**src/rtl/hv_pkg.sv**
```systemverilog
// Shared constants and types for the hypervector result path.
package hv_pkg;

  // Output word width; the packer and its consumers assume 32.
  localparam int unsigned WORD_W = 32;

  // Depth of the per-dimension counter update pipeline.
  localparam int unsigned CNT_PIPE_LAT = 3;

  typedef enum logic {IDLE, SEND} pack_state_t;

  // Number of WORD_W-bit words needed to carry DIM sign bits.
  function automatic int unsigned nwords(input int unsigned dim);
    return dim / WORD_W;
  endfunction

endpackage

```
**src/rtl/hv_pulse_delay.sv**
```systemverilog
// Fixed-latency pulse delay line with synchronous flush. Each input pulse
// re-emerges Depth cycles later, so back-to-back pulses stay distinct.
module hv_pulse_delay #(
  parameter int unsigned Depth = 4
) (
  input  logic clk,
  input  logic rst_n,
  input  logic pulse_i,
  input  logic flush_i,
  output logic pulse_o
);

  if (Depth < 1) begin : g_bad_depth
    $error("hv_pulse_delay: Depth must be >= 1");
  end

  logic [Depth-1:0] sr_q, sr_d;

  // Shift the pulse one stage per cycle; flush wipes every stage.
  always_comb begin
    sr_d    = '0;
    sr_d[0] = pulse_i;
    for (int unsigned i = 1; i < Depth; i++) begin
      sr_d[i] = sr_q[i-1];
    end
    if (flush_i) begin
      sr_d = '0;
    end
  end

  // Delay line register.
  always_ff @(posedge clk or negedge rst_n) begin
    if (!rst_n) begin
      sr_q <= '0;
    end else begin
      sr_q <= sr_d;
    end
  end

  assign pulse_o = sr_q[Depth-1];

endmodule

```
**src/rtl/hv_sign_packer.sv**
```systemverilog
// Snapshots the DIM counter sign bits a fixed delay after the final bundling
// update and streams them out as 32-bit words over valid/ready.
// Optional feature: define HV_SIGN_PACKER_POPCNT_EN to add dout_popcnt, the
// number of set bits in the snapshot, presented with the last word.
module hv_sign_packer
  import hv_pkg::*;
#(
  parameter int unsigned DIM           = 1024,
  parameter int unsigned CAPTURE_DELAY = CNT_PIPE_LAT + 1
) (
  input  logic                       clk,
  input  logic                       rst_n,
  input  logic                       acc_last,
  input  logic                       clear,
  input  logic [DIM-1:0]             sign_bits,
  output logic [WORD_W-1:0]          dout_data,
  output logic                       dout_valid,
  input  logic                       dout_ready,
  output logic                       dout_last,
`ifdef HV_SIGN_PACKER_POPCNT_EN
  output logic [$clog2(DIM+1)-1:0]   dout_popcnt,
`endif
  output logic                       busy,
  output logic                       overrun
);

  localparam int unsigned NWORDS = nwords(DIM);
  localparam int unsigned IdxW   = (NWORDS > 1) ? $clog2(NWORDS) : 1;
  localparam logic [IdxW-1:0] LastIdx = IdxW'(NWORDS - 1);

  if ((DIM == 0) || ((DIM % WORD_W) != 0)) begin : g_bad_dim
    $error("hv_sign_packer: DIM must be a non-zero multiple of WORD_W");
  end

  pack_state_t       state_q, state_d;
  logic [DIM-1:0]    snap_q, snap_d;
  logic [IdxW-1:0]   idx_q, idx_d;
  logic              overrun_q, overrun_d;
  logic              cap;
  logic              load;
  logic              hs;
  logic              is_last;
  logic [WORD_W-1:0] word_cur;

  // Aligns acc_last with the moment the counters hold their final value.
  hv_pulse_delay #(
    .Depth (CAPTURE_DELAY)
  ) u_cap_delay (
    .clk     (clk),
    .rst_n   (rst_n),
    .pulse_i (acc_last),
    .flush_i (clear),
    .pulse_o (cap)
  );

  // Select the current word of the snapshot.
  always_comb begin
    word_cur = '0;
    for (int unsigned w = 0; w < NWORDS; w++) begin
      if (idx_q == IdxW'(w)) begin
        word_cur = snap_q[w*WORD_W +: WORD_W];
      end
    end
  end

  assign is_last = (idx_q == LastIdx);
  assign hs      = (state_q == SEND) && dout_ready;

  // State register.
  always_ff @(posedge clk or negedge rst_n) begin
    if (!rst_n) begin
      state_q <= IDLE;
    end else begin
      state_q <= state_d;
    end
  end

  // Next state, snapshot load, word index and overrun tracking.
  always_comb begin
    state_d   = state_q;
    idx_d     = idx_q;
    overrun_d = overrun_q;
    load      = 1'b0;
    if (clear) begin
      state_d   = IDLE;
      idx_d     = '0;
      overrun_d = 1'b0;
    end else begin
      unique case (state_q)
        IDLE: begin
          if (cap) begin
            load    = 1'b1;
            idx_d   = '0;
            state_d = SEND;
          end
        end
        SEND: begin
          if (hs && is_last) begin
            idx_d = '0;
            if (cap) begin
              // New frame starts right behind the old one, no valid gap.
              load = 1'b1;
            end else begin
              state_d = IDLE;
            end
          end else begin
            if (hs) begin
              idx_d = idx_q + 1'b1;
            end
            if (cap) begin
              // Frame still in flight: the new snapshot is dropped.
              overrun_d = 1'b1;
            end
          end
        end
        default: state_d = IDLE;
      endcase
    end
  end

  assign snap_d = load ? sign_bits : snap_q;

  // Datapath registers.
  always_ff @(posedge clk or negedge rst_n) begin
    if (!rst_n) begin
      snap_q    <= '0;
      idx_q     <= '0;
      overrun_q <= 1'b0;
    end else begin
      snap_q    <= snap_d;
      idx_q     <= idx_d;
      overrun_q <= overrun_d;
    end
  end

  // Stream outputs; all derive from registers so they hold under backpressure.
  always_comb begin
    dout_valid = (state_q == SEND);
    busy       = (state_q == SEND);
    dout_last  = (state_q == SEND) && is_last;
    dout_data  = word_cur;
    overrun    = overrun_q;
  end

`ifdef HV_SIGN_PACKER_POPCNT_EN
  localparam int unsigned PopW = $clog2(DIM + 1);

  logic [PopW-1:0] pop_q, pop_d;
  logic [PopW-1:0] word_pop;

  // Ones in the word currently presented.
  always_comb begin
    word_pop = '0;
    for (int unsigned i = 0; i < WORD_W; i++) begin
      word_pop = word_pop + PopW'(word_cur[i]);
    end
  end

  // Running sum over words already accepted in this frame.
  always_comb begin
    pop_d = pop_q;
    if (clear || load) begin
      pop_d = '0;
    end else if (hs && !is_last) begin
      pop_d = pop_q + word_pop;
    end
  end

  // Popcount accumulator register.
  always_ff @(posedge clk or negedge rst_n) begin
    if (!rst_n) begin
      pop_q <= '0;
    end else begin
      pop_q <= pop_d;
    end
  end

  // The total is only meaningful alongside the final word.
  always_comb begin
    dout_popcnt = ((state_q == SEND) && is_last) ? (pop_q + word_pop) : '0;
  end
`endif

endmodule
```
**config.mk**
```make
export PLATFORM = asap7
export DESIGN_NAME = hv_sign_packer
export DESIGN_NICKNAME = d
export VERILOG_FILES = /design/src/rtl/hv_pkg.sv /design/src/rtl/hv_pulse_delay.sv /design/src/rtl/hv_sign_packer.sv
export SDC_FILE = /design/constraint.sdc
export NUM_CORES = 2
export LEC_CHECK = 0
export BUFFER_PORTS_ARGS = -buffer_cell BUFx2_ASAP7_75t_R
export CAP_MARGIN = 20
export CORE_MARGIN = 2.5
export CORE_UTILIZATION = 25
export CORNER = WC
export CTS_CLUSTER_SIZE = 8
export DETAILED_ROUTE_END_ITERATION = 10
export PLACE_DENSITY_LB_ADDON = 0.05
export SETUP_SLACK_MARGIN = 5.0
export SLEW_MARGIN = 25
export SYNTH_ARGS = -nofsm -noshare
export SYNTH_HDL_FRONTEND = slang
export SYNTH_SLANG_ARGS = --single-unit
```
**constraint.sdc**
```tcl
# times in ps, capacitances in fF
create_clock -name clk -period 2030 [get_ports clk]
set_input_delay 406 -clock clk [delete_from_list [all_inputs] [get_ports clk]]
set_output_delay 406 -clock clk [all_outputs]
set_load 2 [all_outputs]
```
# After elaboration in Yosys (flattened, before gate mapping)
# Cells that the tools add are included.
[word_totals]
regBits = 1035
in_bits = 1029
out_inout_bits = 36
word_cells = 98
[op_classes]
addsub = 1
n_eq_ne = 34
n_mux = 49
bitwise = 1
reduce_logical = 8
[op_table]
columns = ["operator", "n"]
rows = [
  ["32-bit two-way mux", 32],
  ["5-bit equality test (second input constant)", 16],
  ["5-bit by 4-bit equality test with 1-bit output (second input constant)", 8],
  ["5-bit by 3-bit equality test with 1-bit output (second input constant)", 4],
  ["5-bit two-way mux", 4],
  ["5-bit by 2-bit equality test with 1-bit output (second input constant)", 2],
  ["5-bit one-hot mux with 2 select lines", 1],
  ["1-bit two-way mux", 9],
  ["5-bit by 1-bit adder with 5-bit output (second input constant)", 1],
  ["5-bit by 1-bit equality test with 1-bit output (second input constant)", 1],
  ["5-bit logical NOT", 1],
  ["4-bit two-way mux", 1],
  ["4-bit by 2-bit != test with 1-bit output (second input constant)", 1],
  ["1-bit one-hot mux with 2 select lines", 2],
  ["2-bit nonzero test", 2],
  ["1-bit logical AND", 3],
  ["3-bit by 2-bit != test with 1-bit output (second input constant)", 1],
  ["3-bit AND reduction", 1],
  ["2-bit != test (second input constant)", 1],
  ["2-bit AND reduction", 1],
  ["1-bit NOT", 1],
]

# Logic depth before layout (Yosys ltp)
[depth]
word_depth = 33
ltp_mapped = 13
mapped_depth_nobuf = 10

# Cells and area by module
# Synthesis repeated with hierarchy kept, for this count alone.
[hier_totals]
cells_unflattened = 4400
hier_area_um2 = 712.291
[by_module_without_submodules]
columns = ["mod", "instances", "cells_each", "area_per_inst_um2", "seq_area_each_um2"]
rows = [
  ["hv_sign_packer", 1, 4389, 710.221, 390.831],
  ["hv_pulse_delay", 1, 11, 2.070, 1.516],
]

# Worst setup path after synthesis
# Ideal clock, no wire load.
[synth_timing]
path_kind = "register to output"
startpoint = "reg idx_q[1]"
endpoint = "out dout_data[23]"
arrival_time_ps = 623.4
required_ps = 1624.0
setup_slack_ps = 1000.6
stages_incl_launch_ff = 13
path_buffers = 2
cell_sequence = "DFFASRHQNx1 BUFx3 NAND3x1 OR2x2 BUFx2 OA222x2 AND3x1 OA211x2 OA222x2 AO221x1 AND4x1 OA22x2 AOI22x1"
[synth_between]
elab_chain_len = 33
word_cells_on_any_way = 64
classes_between = "31 x eq/ne; 32 x mux; 1 x reduce/logical"
[synth_rtl]
columns = ["element", "line", "text"]
rows = [
  ["start, declared", "hv_sign_packer.sv:37", "logic [IdxW-1:0] idx_q, idx_d;"],
  ["start signal, assigned", "hv_sign_packer.sv:131", "idx_q <= idx_d;"],
  ["5-bit logical NOT", "hv_sign_packer.sv:60", "if (idx_q == IdxW'(w)) begin"],
  ["32-bit two-way mux (31 in a row)", "hv_sign_packer.sv:60", ""],
  ["32-bit two-way mux (*)", "hv_sign_packer.sv:60", ""],
  ["end, declared", "hv_sign_packer.sv:16", "output logic [WORD_W-1:0] dout_data,"],
]
# Every way passes the cells marked *; elsewhere a longest branch is shown, timed or not.

# Worst setup path in the final report
[layout_timing]
startpoint = "reg idx_q[3]"
endpoint = "out dout_data[21]"
# The elaborated chain is that of the path after synthesis.

==> metrics.txt <==
status finished clean; maximum net fanout on the critical path 33; number of cell instances on the worst register-to-register path 10; number of max-cap violations 0; Synth Area per Inst 0.162 sq um; layout-stage area growth over the synthesis result 27.6%; type of the worst min-delay path reg -> reg; DRC violation total after the first TritonRoute iteration 1592; count of hold buffers inserted by post-cts repair 0; most common cell after layout, fill and taps aside AO21x1_ASAP7_75t_R; critical path arrival 1279 ps; pin count of the biggest net entering global routing 97; setup fix buffers added after clock tree synthesis 0; maximum operating frequency 593 MHz; overall fraction of global-route tracks in use 0.109; average wire per cell in the routed design 4.65 microns; measured slew at the worst slew-check pin 241 ps; number of warnings reported in the yosys synthesis log 1; clock tree from TritonCTS done; number of register bits inferred by synthesis 1035; Antenna Violating Nets Remaining 0; Top-Level Pins 1065; proportion of layout cells with a drive suffix above 1 0.294; post-placement cell count 6856; Die Height 58.6 microns; clock transition at the registers of the reported paths 16 ps; via count of the first global-routing pass 47700; Clock Sinks 1035; most frequent cells in the layout AO21x1_ASAP7_75t_R (1132), BUFx2_ASAP7_75t_R (1106), NOR2x1_ASAP7_75t_R (1035), DFFASRHQNx1_ASAP7_75t_R (1035), TIEHIx1_ASAP7_75t_R (1035); final cell count without fillers 7047; Placeable Area 2850 sq um; number of levels in the clock H-tree 4; final worst path period share 0.830; simple-gate portion of the synthesized area 0.150; RSZ-0062 raised after global routing false; clock latency on the worst-skew pair 163 ps; critical path required time 1624 ps; instance count of the mapped netlist 4436; post-detailed-routing wire length 32800 microns; routability cong. 0.590; number of vias after detailed routing 56300; number of port buffers 1064; top area cells in the synthesized netlist DFFASRHQNx1_ASAP7_75t_R (55%), AO21x1_ASAP7_75t_R (14%), NOR2x1_ASAP7_75t_R (13%), OA22x2_ASAP7_75t_R (3.3%), BUFx2_ASAP7_75t_R (3.1%); share of the synthesized area in the top cell type 0.546; final hold viol count 0; most used flip-flop cell after synthesis DFFASRHQNx1_ASAP7_75t_R; leading area contributor after synthesis DFFASRHQNx1_ASAP7_75t_R; number of buffers on the longest clock path 4; max-slew violation count 0; initial cell density of the core 0.252; clock buffers created by TritonCTS 151; library cells used by synthesis 34; Cell Rows 197; Critical Path Start Type flop; pwr/cell area 2000 nW/um^2; Slew headroom 0.248; main combinational cell family by area after synthesis compound AO/OA/AOI/OAI gates; sum of net half-perimeters after detailed placement 25800 microns; worst ir drop on vdd 0.875 mV; Min Clock Period, post-route 1685 ps; critical path endpoint category primary output; Horiz. Die Dim 58.6 microns; detailed-routing iteration count for the pre-antenna-repair pass 4; clock skew after layout 16.3 ps; number of gates resized after CTS 0; leakage component of the power 8970 nW; Remaining Overflow, GRT 0; final standard cell utilization of the core 0.322; cell chosen for the clock root BUFx16f_ASAP7_75t_R; XOR/XNOR share of the synthesized area 0; fraction of the mapped netlist area in adder cells 0; sequential-to-total area share from yosys stat 0.546; type of the setup path with the least slack reg -> out; full die area 3440 sq um; count of filler cells inserted in the layout 13500; depth of the worst hold-timing path 1; global-route wire length before repair 42100 microns; Avg Vias per Cell 7.98; Async S/R FF share, synth 1.00; layout net count 7472; final-layout setup total negative slack 0 ps; share of the synthesized area in compound gates (AO/OA/AOI/OAI) 0.263; DRC errors left 0; Ant. Diodes 0; netlist area before placement 719 sq um; final count of negative-setup-slack endpoints 0
==> cells by family (layout without fill, tap and decap cells) <==
family	Yosys count	count (layout)
AOI/OAI and AO/OA	1784	1784
DFF	1035	1035
other	1	1035
buffers and inverters	393	1377
and+or+nand+nor	1223	1223
==> power by group <==
| part | internal [W] | total [W] | switching, W |
|---|---|---|---|
| registers | 0.000593 | 0.000700 | 0.000105 |
| clock network | 0.000590 | 0.000816 | 0.000224 |
| logic | 0.000178 | 0.000316 | 0.000134 |
==> sequential cells by signal (all words and copies together), names as in the netlist <==
name	count
busy	1
u_cap_delay.sr_q	4
snap_q	1024
idx_q	5
overrun	1
==> layout make-up <==
class | instances | area (sq um) | share of cell area
repair buffers | 1197 | 95.8 | 0.104
inverters | 16 | 0.744 | 0.000811
multi-input cells | 3007 | 297 | 0.324
clock inverters | 7 | 1.90 | 0.00207
tie cells | 1035 | 45.3 | 0.0494
flip-flops and latches | 1035 | 392 | 0.428
well taps | 593 | 17.3 | 0.0189
clock buffers | 157 | 66.7 | 0.0727
==> per-layer routing <==
layer | up-vias | global-route usage | wire length [microns]
M1 | 18700 | - | -
M2 | 33100 | 0.237 | 12400
M3 | 3568 | 0.203 | 14500
M4 | 926 | 0.0513 | 3530
M5 | 6 | 0.0479 | 2400
M6 | 0 | 0 | 0
M7 | - | 0 | 0
==> worst max-delay path: stages, from the launching register on <==
cell and delay (ps):
DFFASRHQNx1_ASAP7_75t_R 162, INVx2_ASAP7_75t_R 77, AND3x1_ASAP7_75t_R 112, BUFx2_ASAP7_75t_R 114
NAND2x1_ASAP7_75t_R 26, BUFx2_ASAP7_75t_R 91, NAND2x1_ASAP7_75t_R 145, AO21x1_ASAP7_75t_R 54
OA222x2_ASAP7_75t_R 55, AO221x1_ASAP7_75t_R 77, AND4x1_ASAP7_75t_R 70, OA22x2_ASAP7_75t_R 44
AOI22x1_ASAP7_75t_R 25, BUFx2_ASAP7_75t_R 40
==> Yosys cell counts, types with 19 or more instances <==
| cell | number |
|---|---|
| OA221x2_ASAP7_75t_R | 19 |
| BUFx2_ASAP7_75t_R | 301 |
| DFFASRHQNx1_ASAP7_75t_R | 1035 |
| AO221x1_ASAP7_75t_R | 94 |
| NOR2x1_ASAP7_75t_R | 1035 |
| BUFx3_ASAP7_75t_R | 72 |
| AND3x1_ASAP7_75t_R | 27 |
| OA211x2_ASAP7_75t_R | 125 |
| AOI22x1_ASAP7_75t_R | 19 |
| AO21x1_ASAP7_75t_R | 1132 |
| OR3x1_ASAP7_75t_R | 20 |
| OA22x2_ASAP7_75t_R | 165 |
| AND2x2_ASAP7_75t_R | 25 |
| NAND2x1_ASAP7_75t_R | 19 |
| AND4x1_ASAP7_75t_R | 35 |
| AO22x1_ASAP7_75t_R | 32 |
| OA21x2_ASAP7_75t_R | 84 |
| OR2x2_ASAP7_75t_R | 44 |
| OA222x2_ASAP7_75t_R | 70 |
| AO32x1_ASAP7_75t_R | 27 |
==> worst paths after layout <==
path	from	endpoint	slack, ps
max	idx_q[3]	dout_data[21]	345
min	u_cap_delay.sr_q[2]	u_cap_delay.sr_q[3]	71
max reg2reg	idx_q[0]	snap_q[954]	1039
min reg2reg	u_cap_delay.sr_q[2]	u_cap_delay.sr_q[3]	71
max in group asynchronous	rst_n	snap_q[201]	1177
min in group asynchronous	rst_n	snap_q[730]	264
==> per-stage QoR <==
step           hold WS, ps  total power [W]  setup slack, ps  cell area, sq um
2_1_floorplan         71.5         0.000901             1001               764
3_3_place_gp          73.2          0.00102              548               839
3_5_place_dp          75.1          0.00102              536               841
4_1_cts               72.1          0.00184              341               910
5_1_grt               77.0          0.00188              306               917
6_report              70.8          0.00183              345               917
Power figures use the tool's default switching activity.
